===== src/rtl/str_frame_acc.sv =====
// -----------------------------------------------------------------------------
// str_frame_acc
//
// Streaming frame accumulator. Sums every signed sample of an ilast-delimited
// input frame and emits one result beat per frame. The result is the frame sum,
// arithmetically shifted right by SHIFT (floor), then either saturated or
// truncated to ODW bits. The result beat also carries the frame's sample count
// and an over-length flag.
//
// Handshake (both sides): a beat transfers on a rising clk edge where
// valid & ready are both high. Once valid is raised, it holds with stable data
// until that transfer. valid never depends combinationally on ready.
//
// Parameters:
//   DW      input sample width (signed)
//   ODW     output result width (signed)
//   MAXLEN  longest frame counted exactly; longer frames raise oerr
//   SHIFT   arithmetic right shift applied to the final sum
//   SAT     1: clamp to the ODW signed range, 0: keep the low ODW bits
//
// Ports:
//   clk     clock, rising edge
//   rst_n   synchronous reset, active low
//   idata   signed input sample
//   ilast   last sample of the frame
//   ivalid  input valid
//   iready  input ready (combinational from ilast, ovalid, oready)
//   odata   signed frame result (registered)
//   ocnt    samples in the frame, saturating at MAXLEN (registered)
//   oerr    frame exceeded MAXLEN samples (registered)
//   olast   always equal to ovalid; each result is a one-beat frame
//   ovalid  output valid (registered)
//   oready  output ready
// -----------------------------------------------------------------------------
module str_frame_acc #(
   parameter int DW     = 16,
   parameter int ODW    = 32,
   parameter int MAXLEN = 1024,
   parameter int SHIFT  = 0,
   parameter int SAT    = 1,
   localparam int CW    = $clog2(MAXLEN + 1),
   localparam int AW    = DW + $clog2(MAXLEN)
) (
   input  logic                  clk,
   input  logic                  rst_n,
   input  logic signed [DW-1:0]  idata,
   input  logic                  ilast,
   input  logic                  ivalid,
   output logic                  iready,
   output logic signed [ODW-1:0] odata,
   output logic        [CW-1:0]  ocnt,
   output logic                  oerr,
   output logic                  olast,
   output logic                  ovalid,
   input  logic                  oready
);

   // The clamp is only needed when the shifted sum can be wider than the
   // output. Otherwise, the low ODW bits of the sign-extended value are exact.
   localparam bit SAT_BUILT = (SAT != 0) && (ODW < (AW - SHIFT));

   // Width used to view the shifted sum next to the output. It must be at
   // least ODW so that sign extension into the output is a plain slice.
   localparam int EW = (ODW > AW) ? ODW : AW;

   // ---------------------------------------------------------------------------
   // State
   // ---------------------------------------------------------------------------
   logic signed [AW-1:0]  acc_q, acc_d;
   logic        [CW-1:0]  cnt_q, cnt_d;
   logic                  ovf_q, ovf_d;
   logic signed [ODW-1:0] odata_q, odata_d;
   logic        [CW-1:0]  ocnt_q, ocnt_d;
   logic                  oerr_q, oerr_d;
   logic                  ovalid_q, ovalid_d;

   // ---------------------------------------------------------------------------
   // Handshake
   // ---------------------------------------------------------------------------
   logic ish;
   logic osh;

   // Body samples never touch the output register, so they always flow.
   // A last sample needs the output register. It can enter only when that
   // register is empty or is being drained in this same cycle.
   assign iready = ~ilast | ~ovalid_q | oready;
   assign ish    = ivalid & iready;
   assign osh    = ovalid_q & oready;

   // ---------------------------------------------------------------------------
   // Datapath: running sum, count, scaling
   // ---------------------------------------------------------------------------
   logic signed [AW-1:0]  samp_ext;
   logic signed [AW-1:0]  sum;
   logic signed [AW-1:0]  shifted;
   logic        [CW-1:0]  cnt_inc;
   logic                  cnt_full;
   logic signed [EW-1:0]  wide;
   logic        [EW-ODW:0] wide_hi;
   logic signed [ODW-1:0] scaled;

   always_comb begin
      samp_ext = AW'(idata);
      // The sum wraps modulo 2^AW. This is exact for any frame of up to
      // MAXLEN samples.
      sum      = acc_q + samp_ext;
      shifted  = sum >>> SHIFT;

      cnt_full = (cnt_q == CW'(MAXLEN));
      cnt_inc  = cnt_full ? cnt_q : cnt_q + CW'(1);
   end

   always_comb begin
      wide    = EW'(shifted);
      // These bits, down to and including the output sign position, must all
      // match. If they do, the value fits in ODW bits.
      wide_hi = wide[EW-1:ODW-1];
      scaled  = wide[ODW-1:0];
      if (SAT_BUILT) begin
         if (!((wide_hi == '0) || (wide_hi == '1))) begin
            scaled = wide[EW-1] ? {1'b1, {(ODW-1){1'b0}}}
                                : {1'b0, {(ODW-1){1'b1}}};
         end
      end
   end

   // ---------------------------------------------------------------------------
   // Next-state
   // ---------------------------------------------------------------------------
   always_comb begin
      acc_d    = acc_q;
      cnt_d    = cnt_q;
      ovf_d    = ovf_q;
      odata_d  = odata_q;
      ocnt_d   = ocnt_q;
      oerr_d   = oerr_q;
      ovalid_d = ovalid_q;

      if (ish && !ilast) begin
         acc_d = sum;
         cnt_d = cnt_inc;
         // Count is already pinned at MAXLEN, so this sample is one too many.
         if (cnt_full) begin
            ovf_d = 1'b1;
         end
      end

      if (ish && ilast) begin
         odata_d  = scaled;
         ocnt_d   = cnt_inc;
         oerr_d   = ovf_q | cnt_full;
         // If the old result is draining this cycle (osh), it is replaced
         // here, so ovalid stays high with no bubble.
         ovalid_d = 1'b1;
         acc_d    = '0;
         cnt_d    = '0;
         ovf_d    = 1'b0;
      end else if (osh) begin
         ovalid_d = 1'b0;
      end
   end

   // ---------------------------------------------------------------------------
   // Registers
   // ---------------------------------------------------------------------------
   always_ff @(posedge clk) begin
      if (!rst_n) begin
         acc_q    <= '0;
         cnt_q    <= '0;
         ovf_q    <= 1'b0;
         odata_q  <= '0;
         ocnt_q   <= '0;
         oerr_q   <= 1'b0;
         ovalid_q <= 1'b0;
      end else begin
         acc_q    <= acc_d;
         cnt_q    <= cnt_d;
         ovf_q    <= ovf_d;
         odata_q  <= odata_d;
         ocnt_q   <= ocnt_d;
         oerr_q   <= oerr_d;
         ovalid_q <= ovalid_d;
      end
   end

   assign odata  = odata_q;
   assign ocnt   = ocnt_q;
   assign oerr   = oerr_q;
   assign ovalid = ovalid_q;
   assign olast  = ovalid_q;

endmodule

===== config.mk =====
export PLATFORM = ihp-sg13g2
export DESIGN_NAME = str_frame_acc
export DESIGN_NICKNAME = d
export VERILOG_FILES = /design/src/rtl/str_frame_acc.sv
export SDC_FILE = /design/constraint.sdc
export NUM_CORES = 1
export LEC_CHECK = 0
export BUFFER_PORTS_ARGS = -buffer_cell sg13g2_buf_2
export CAP_MARGIN = 5
export CORE_MARGIN = 24
export CORE_UTILIZATION = 53
export DETAILED_ROUTE_END_ITERATION = 8
export PLACE_DENSITY = 0.78
export SYNTH_ARGS = -nofsm -noshare
export SYNTH_HDL_FRONTEND = slang
export SYNTH_SLANG_ARGS = --single-unit

===== constraint.sdc =====
create_clock -name clk -period 1.99 [get_ports clk]
set_clock_uncertainty 0.05 [all_clocks]
set_input_delay 0.398 -clock clk [delete_from_list [all_inputs] [get_ports clk]]
set_output_delay 0.398 -clock clk [all_outputs]
set_load 0.05 [all_outputs]

=== Word level (Yosys, flattened, before mapping) ===
Cells that the tools add are included.

* Input port bits: 21
* Word-level logic and storage cells: 27
* Flip-flop bits (word level): 77
* Output and inout port bits: 47

* Bitwise logic cells: 8
* $add $sub $neg: 2
* Eq/ne operators: 1
* Reductions and logical operators: 6
* Muxes and demuxes: 3

{| class="wikitable"
|+ Operators with widths
! operator !! number
|-
| $add A26 B16 Y26 || 1
|-
| $add A11 B1 Y11 const B || 1
|-
| $eq A11 B11 Y1 const B || 1
|-
| $mux W11 || 1
|-
| $not A1 Y1 || 3
|-
| $or A1 B1 Y1 || 3
|-
| $and A1 B1 Y1 || 2
|-
| $logic_and A1 B1 Y1 || 2
|-
| $mux W1 || 2
|-
| $reduce_and A2 Y1 || 1
|-
| $reduce_bool A2 Y1 || 1
|-
| $reduce_or A2 Y1 || 1
|-
| $logic_not A1 Y1 || 1
|}

=== Depth between registers and ports, before layout ===
Gate-level depths: netlist (run 1).

* Depth after elaboration: 6
* Mapped depth: 12
* Gate-level depth less buffers: 9

=== Worst setup path after synthesis (run 1) ===
Ideal clock, no wire load.

* Kind: input-to-reg
* Start: in idata[8]
* End: reg acc_q[18]
* Cell stages on the path: 11
* Data arrival time: 1802 ps
* Buffers on the path: 3
* Setup time: 122 ps
* Required time: 1818 ps
* Setup slack: 16 ps
* Cells stage by stage: buf_4 > xnor2_1 > or4_1 > or3_1 > a21o_2 > buf_4 > a21oi_2 > buf_8 > nand4_1 > a21oi_2 > mux2_1

* Word-level cells in the longest chain between the ends: 1

{| class="wikitable"
|+ Ends and longest elaborated chain
! element !! RTL line !! source
|-
| from (decl) || 46 || <nowiki>input logic signed [DW-1:0] idata,</nowiki>
|-
| $add A26 B16 Y26 || 106 || <nowiki>sum = acc_q + samp_ext;</nowiki>
|-
| to (signal assigned) || 168 || <nowiki>acc_q <= '0;</nowiki>
|-
| to (signal assigned) || 176 || <nowiki>acc_q <= acc_d;</nowiki>
|-
| to (decl) || 69 || <nowiki>logic signed [AW-1:0] acc_q, acc_d;</nowiki>
|}

No other way between the ends.
A chain may end at the register's enable or synchronous reset.

=== Worst setup path after layout (run 1) ===
* Start: reg acc_q[6]
* End: reg acc_q[16]

* Word-level cells in the longest chain between the ends: 1

{| class="wikitable"
|+ Ends and longest elaborated chain
! element !! RTL line
|-
| $add A26 B16 Y26 || 106
|}

No other way between the ends.

==> results.md, run 1 <==
* Relative slew slack at 85.6%
* Final design utilization at 66.0%
* Worst setup slack before clock tree synthesis at -0.241 ns
* Type of element capturing the critical path: flop
* Hold bufs inserted after CTS at 0
* Number of clock sinks seen by CTS at 77
* Antenna cell count at 0
* Total Nets Final at 867
* Top cell type's share of synthesized area at 41.2%
* CTS clock-pin slew for the worst setup and hold paths at 0.03 ns
* Final hold violation count at 0
* Reg2Reg Launch Point: acc_q[6]
* Number of synthesized register bits at 77
* Fmax at 486 MHz
* Power per standard cell area at 340 nW/um^2
* Core footprint at 16800 um^2
* Max capacitance violation total at 0
* Final estimated routing congestion in global placement at 0.497
* Worst-margin pin slew at 0.361 ns
* Post-Route Setup TNS at -0.257 ns
* Routed wl Metal4 at 851 um
* Number of antenna violations at the first check in global routing at 0
* TritonCTS clock tree: done
* Highest ir drop seen on vdd at 7.50 mV
* Static leakage at 0.411 uW
* Worst setup margin at -0.0669 ns
* Required arrival time at the worst endpoint at 2.16 ns
* Violations in the final reports: max-fanout violations, negative setup slack
* Instance area at placement at 10600 um^2
* Global-route usage over all layers at 8.16%
* Endpoint of the most critical setup path: acc_q[16]
* Setup repair after global routing missed its margin: yes
* Gate count of the mapped netlist at 624
* Number of levels in the clock H-tree at 4
* Final clock period utilization by the worst path at 103%
* Max-slew violation count at 0
* Area of all placed cells without fillers at 11100 um^2
* Overall via count from detail_route at 4856
* 1st-iter DRT viols at 319
* Residual DRC at 0
* Vias in the first global route at 4865
* Top cells by area in the synthesized netlist: sg13g2_dfrbpq_1 (41%), sg13g2_nor2_1 (7.9%), sg13g2_xnor2_1 (7.0%)
* Tapcells inserted at 0
* Synth warnings at 1
* Detailed-route vias per instance at 5.73
* Fraction of final layout cells with drive strength greater than 1 at 13.3%
* Full die area at 32200 um^2
* R2R setup slack at -0.07 ns
* Tightest Hold Check Type: reg2reg
* Number of buffer cells added on primary ports at 67
* Effective utilization at floorplan at 54.3%
* Number of different library cells in the post-synthesis netlist at 37
* Maximum net fanout on the critical path at 6
* Metal3 wire length at 7660 um
* Site row count at 34
* Ranking of synthesized cells by instance count: sg13g2_nor2_1 (99), sg13g2_dfrbpq_1 (77), sg13g2_nand2_1 (45)
* Avg WL per Cell at 22.4 um
* Ys flop type: sg13g2_dfrbpq_1
* Post-detail-place hpwl at 14900 um
* Growth of design area from synthesis to finish at 21.5%
* Synthesized area at 9150 um^2
* Launch point of the worst path: acc_q[6]
* Pre-antenna DRT Iters at 4
* Final worst path period need at 2.06 ns
* Antenna-violating nets left at 0
* Aggregate routed wire length at 19000 um
* Congestion Overflow GR at 0
* Status: finished, violations left
* Post-synthesis average cell area at 14.7 um^2
* Largest net degree at the start of global routing at 17
* Root buffer selected by CTS: sg13g2_buf_4
* Worst reg2reg endpoint: acc_q[16]
* Wire length of the first global-routing pass at 30500 um
* Most instantiated library cell after synthesis: sg13g2_nor2_1
* Metal2 layer wirelength in the final routing at 10400 um
* Worst skew pair latency at 0.33 ns
* Height of the die at 179 um
* Ports at 68
* Fin Hold WS at 0.238 ns
* Maximum number of buffers from clock root to sink at 2
* Worst Setup Start Kind: flop
* Number of max-fanout violations in the final report at 1
* Category of the critical setup timing path: reg2reg
* Number of CTS-inserted buffers at 17
* Sequential share of the synthesized area at 41.2%
* Data arrival time of the worst path at 2.22 ns
* Register-to-Register Path Depth at 14
* Setup violators final at 9
* Die boundary width at 179 um
* Post-synth top area cell: sg13g2_dfrbpq_1
## repair_timing
item | 4_1_cts | 5_1_grt
endpoints found under the setup margin | 2 | 24
resized for setup | 0 | 8
pin swaps | 2 | 19
setup buffers | 2 | 13
## stage by stage
stage	total power [uW]	cells
final	3780	847
after global routing	3920	847
after global placement	2740	812
after floorplan	2600	700
after CTS	3790	834
after detailed placement	2750	812
## cell families (layout without fill, tap and decap cells)
logic type             Yosys count  after routing  synth area share [%]
AND/OR/NAND/NOR                311            311                  30.1
AO/OA/AOI/OAI                   96             96                  10.8
flip-flops                      77             77                  41.2
buffers and inverters           70            217                  6.43
XOR/XNOR                        57             57                  9.05
multiplexers                    12             12                  2.38
other                            1             77                0.0794
## power breakdown
group / internal [uW] / switching [uW]
clock network: 610 / 422
logic: 189 / 340
registers: 2180 / 34.4
## worst min-delay path by stage
stage	depth (start not counted)	slack, ns	startpoint	to
2_1_floorplan	2	0.21	ovf_q	ovf_q
3_3_place_gp	2	0.23	ovf_q	ovf_q
3_5_place_dp	2	0.23	ovf_q	ovf_q
4_1_cts	2	0.24	odata[24]	odata[24]
5_1_grt	4	0.25	oready	olast
6_report	2	0.24	odata[24]	odata[24]
## placed cells by master, fill, tap and decap left out, types with 3 or more instances in the layout
master and count:
sg13g2_nor3_1 26, sg13g2_mux2_1 12, sg13g2_a221oi_1 4, sg13g2_a21oi_2 5, sg13g2_nor4_1 8, sg13g2_or2_1 10
sg13g2_nor4_2 4, sg13g2_or4_1 3, sg13g2_nor2b_1 6, sg13g2_nand3_1 30, sg13g2_xor2_1 13, sg13g2_nand2b_1 7
sg13g2_xnor2_1 44, sg13g2_a21oi_1 35, sg13g2_buf_1 107, sg13g2_buf_2 75, sg13g2_tiehi 77, sg13g2_and2_1 31
sg13g2_dfrbpq_1 75, sg13g2_nand3b_1 8, sg13g2_or3_1 6, sg13g2_buf_8 17, sg13g2_inv_1 16, sg13g2_nand4_1 17
sg13g2_o21ai_1 30, sg13g2_nor2_1 98, sg13g2_a21o_1 15, sg13g2_nand2_1 45, sg13g2_a22oi_1 6, sg13g2_nor2_2 4
sg13g2_and4_1 3
## state kept, by name, summed over array words and instances, names as in the netlist
signal and flops:
oerr 1, olast 1, ovf_q 1, odata 26, acc_q 26, cnt_q 11, ocnt 11
## per-layer routing
metal | part of all wire [%] | track usage, % | up-vias
Metal5 | 0.16 | 0 | -
Metal1 | - | - | 2535
Metal2 | 55 | 22.0 | 2172
Metal3 | 40 | 11.8 | 144
Metal4 | 4.5 | 0.0569 | 5
## worst max-delay path, cell delays in order (launching register included)
cell and delay (ns):
sg13g2_dfrbpq_2 0.20, sg13g2_a22oi_1 0.14, sg13g2_buf_1 0.11, sg13g2_nand2b_2 0.04
sg13g2_a221oi_1 0.15, sg13g2_buf_2 0.13, sg13g2_nor4_2 0.06, sg13g2_buf_2 0.09
sg13g2_buf_1 0.07, sg13g2_or4_1 0.25, sg13g2_nor2_2 0.17, sg13g2_buf_1 0.12
sg13g2_o21ai_1 0.08, sg13g2_a21oi_1 0.10, sg13g2_mux2_1 0.17
## area by class of cell
type,count,area [um^2]
Multi-Input combinational cell,476,4810
Inverter,13,70.8
Timing Repair Buffer,184,1500
Sequential cell,77,3780
Fill cell,866,5730
Tie cell,77,559
Clock buffer,17,392
Clock inverter,3,16.3
Power figures use the tool's default switching activity.
==> run 2: changes to the inputs <==
--- a/config.mk
+++ b/config.mk
@@ -5,10 +5,11 @@
 export SDC_FILE = /design/constraint.sdc
 export NUM_CORES = 1
 export LEC_CHECK = 0
+export ABC_AREA = 1
 export BUFFER_PORTS_ARGS = -buffer_cell sg13g2_buf_2
 export CAP_MARGIN = 5
 export CORE_MARGIN = 24
-export CORE_UTILIZATION = 53
+export CORE_UTILIZATION = 52
 export DETAILED_ROUTE_END_ITERATION = 8
 export PLACE_DENSITY = 0.78
 export SYNTH_ARGS = -nofsm -noshare
==> results.md, run 2 <==
* Reg2Reg Launch Point: acc_q[1]
* Final hold violation count at 0
* Highest ir drop seen on vdd at 7.74 mV
* Post-synthesis average cell area at 14.9 um^2
* Number of antenna violations at the first check in global routing at 0
* Global-route usage over all layers at 6.90%
* Congestion Overflow GR at 0
* Sequential share of the synthesized area at 49.5%
* Worst setup margin at 0.0433 ns
* Placed cell count at 678
* Setup repair after global routing missed its margin: yes
* Part of the total power dissipated in sequential elements at 59.8%
* Wire length of the first global-routing pass at 22600 um
* Synthesized area at 7620 um^2
* Max-slew violation count at 0
* Site row count at 31
* Required arrival time at the worst endpoint at 2.15 ns
* Antenna cell count at 0
* Number of buffer and inverter stages on the critical path at 1
* Maximum net fanout on the critical path at 4
* Setup violators final at 0
* Ports at 68
* Number of non-filler instances in the completed layout at 707
* Post-Route Setup TNS at 0 ns
* Launch point of the worst path: acc_q[1]
* Source of the worst hold timing path: rst_n
* Final clock period utilization by the worst path at 97.8%
* Post-synth top area cell: sg13g2_dfrbpq_1
* Status: finished, violations left
* Static leakage at 0.341 uW
* Worst-margin pin slew at 0.438 ns
* Number of different library cells in the post-synthesis netlist at 24
* Number of buffer cells added on primary ports at 67
* Tightest Hold Check Type: in2reg
* Total design power at 3750 uW
* Total Nets Final at 727
* Vias in the first global route at 3646
* Power per standard cell area at 393 nW/um^2
* Antenna-violating nets left at 0
* Die boundary width at 169 um
* Worst skew pair latency at 0.34 ns
* Number of CTS-inserted buffers at 17
* Number of clock sinks seen by CTS at 77
* Violations in the final reports: max-fanout violations
* Series of cell instances along the critical path: nor2_2 -> o21ai_1 -> nand2_2 -> nand2_2 -> nand2_2 -> nand2_2 -> nand3_1 -> nand2_2 -> nand2_2 -> a21oi_2 -> nand2_2 -> nand2b_2 -> nand3_1 -> nand2_2 -> nand2_2 -> nand2b_2 -> nand3b_1 -> nand2b_2 -> buf_1 -> a21oi_1 -> xnor2_1 -> o21ai_1
* Worst Setup Start Kind: flop
* Relative slew slack at 82.5%
* Worst path slowest cell: sg13g2_dfrbpq_2
* Filler Cells Inserted at 727
* CTS clock-pin slew for the worst setup and hold paths at 0.03 ns
* Synth warnings at 1
* Aggregate routed wire length at 14200 um
* 1st-iter DRT viols at 243
* Worst setup slack before clock tree synthesis at -0.285 ns
* Height of the die at 169 um
* Number of synthesized register bits at 77
* Longest individual stage delay on the worst path at 0.20 ns
* Growth of design area from synthesis to finish at 24.9%
* Most instantiated library cell after synthesis: sg13g2_o21ai_1
* Largest net degree at the start of global routing at 17
* Number of max-fanout violations in the final report at 1
* Number of levels in the clock H-tree at 4
* Gate power share at 13.1%
* Fraction of final layout cells with drive strength greater than 1 at 18.0%
* Tapcells inserted at 0
* Core footprint at 14200 um^2
* Residual DRC at 0
* Overall via count from detail_route at 3684
* Root buffer selected by CTS: sg13g2_buf_4
* Avg WL per Cell at 20.1 um
* Data arrival time of the worst path at 2.10 ns
* Effective utilization at floorplan at 53.8%
* Top cell type's share of synthesized area at 49.5%
* Max capacitance violation total at 0
* Ys flop type: sg13g2_dfrbpq_1
* Cell internal power dissipation at 2980 uW
* Final worst path period need at 1.95 ns
* Pre-antenna DRT Iters at 4
* Top Family by Delay on Critical Path: simple AND/OR/NAND/NOR gates
* TritonCTS clock tree: done
* Gate count of the mapped netlist at 511
* Maximum number of buffers from clock root to sink at 2
* Switching fraction of total power at 20.5%
* Category of the critical setup timing path: reg2reg
* Post-detail-place hpwl at 11300 um
* Type of element capturing the critical path: flop
* Sw power at 769 uW
* Full die area at 28600 um^2
* Detailed-route vias per instance at 5.21
* Final estimated routing congestion in global placement at 0.497
* Part of the total power dissipated in the clock network at 27.1%
* Fmax at 514 MHz
* Highest-count cells in the layout ignoring fill and taps: sg13g2_o21ai_1 (88), sg13g2_tiehi (77), sg13g2_dfrbpq_1 (75), sg13g2_nand2_1 (74), sg13g2_buf_2 (73)
* Most common cell after layout, fill and taps aside: sg13g2_o21ai_1
* Fin Hold WS at 0.204 ns
* Top cells by area in the synthesized netlist: sg13g2_dfrbpq_1 (49%), sg13g2_o21ai_1 (10%), sg13g2_nand2_1 (7.7%)
* Cell type with the highest occurrence count on the critical path: sg13g2_nand2_2
* Ranking of synthesized cells by instance count: sg13g2_o21ai_1 (88), sg13g2_nand2_1 (81), sg13g2_dfrbpq_1 (77)
==> run 2: routing by layer <==
layer	vias up	wire length, um	track usage [%]	part of all wire, %
Metal1	2029	-	-	-
Metal4	0	381	0	2.7
Metal3	65	5380	9.51	38
Metal5	-	0	0	0
Metal2	1590	8450	19.2	59
==> run 2: area by class of cell <==
cell class | count | area [um^2] | area share (%)
clock buffer | 17 | 392 | 4.12
clock inverter | 3 | 16.3 | 0.172
inverter | 46 | 250 | 2.63
multi-input combinational | 357 | 3420 | 35.9
sequential | 77 | 3780 | 39.7
tie | 77 | 559 | 5.87
timing repair buffer | 130 | 1110 | 11.6
==> run 2: cells by family (layout without fill, tap and decap cells) <==
logic type | after synthesis | after routing | share of synthesized area, %
AO/OA/AOI/OAI | 144 | 144 | 17.3
XOR/XNOR | 48 | 48 | 9.14
buffers and inverters | 76 | 196 | 6.16
flip-flops | 77 | 77 | 49.5
other | 1 | 77 | 0.0952
AND/OR/NAND/NOR | 165 | 165 | 17.9
==> run 2: power by group through the flow <==
stage	clock, uW	sequential, uW	combinational, uW
floorplan	0	2320	270
detailed placement	0	2260	480
finish	1020	2240	490
global route	1100	2250	542
CTS	1040	2240	482
global placement	0	2260	467
==> run 2: final timing paths <==
path,end,slack [ns],depth (start not counted)
setup reg to reg,odata[18],0.04,22
setup / recovery,odata[18],0.04,22
hold / removal,odata[24],0.20,3
hold reg to reg,odata[3],0.24,2
==> run 2: stage by stage <==
step / instance area, um^2 / utilization, %
floorplan: 8180 / -
detailed placement: 9000 / 63.5
CTS: 9420 / 66.5
global route: 9520 / 67.2
global placement: 9000 / 63.5
finish: 9520 / 67.2
==> run 2: tightest hold or removal path, delay by kind of cell <==
family | cells | cell delay [ns]
AO/OA/AOI/OAI | 2 | 0.08
buffers and inverters | 1 | 0.09
==> run 2: repair_timing <==
item / CTS / global route
resized for setup: 1 / 11
endpoints found under the hold margin: 0 / 0
hold buffers: 0 / 0
setup buffers: 1 / 8
pin swaps: 1 / 8
endpoints found under the setup margin: 2 / 22
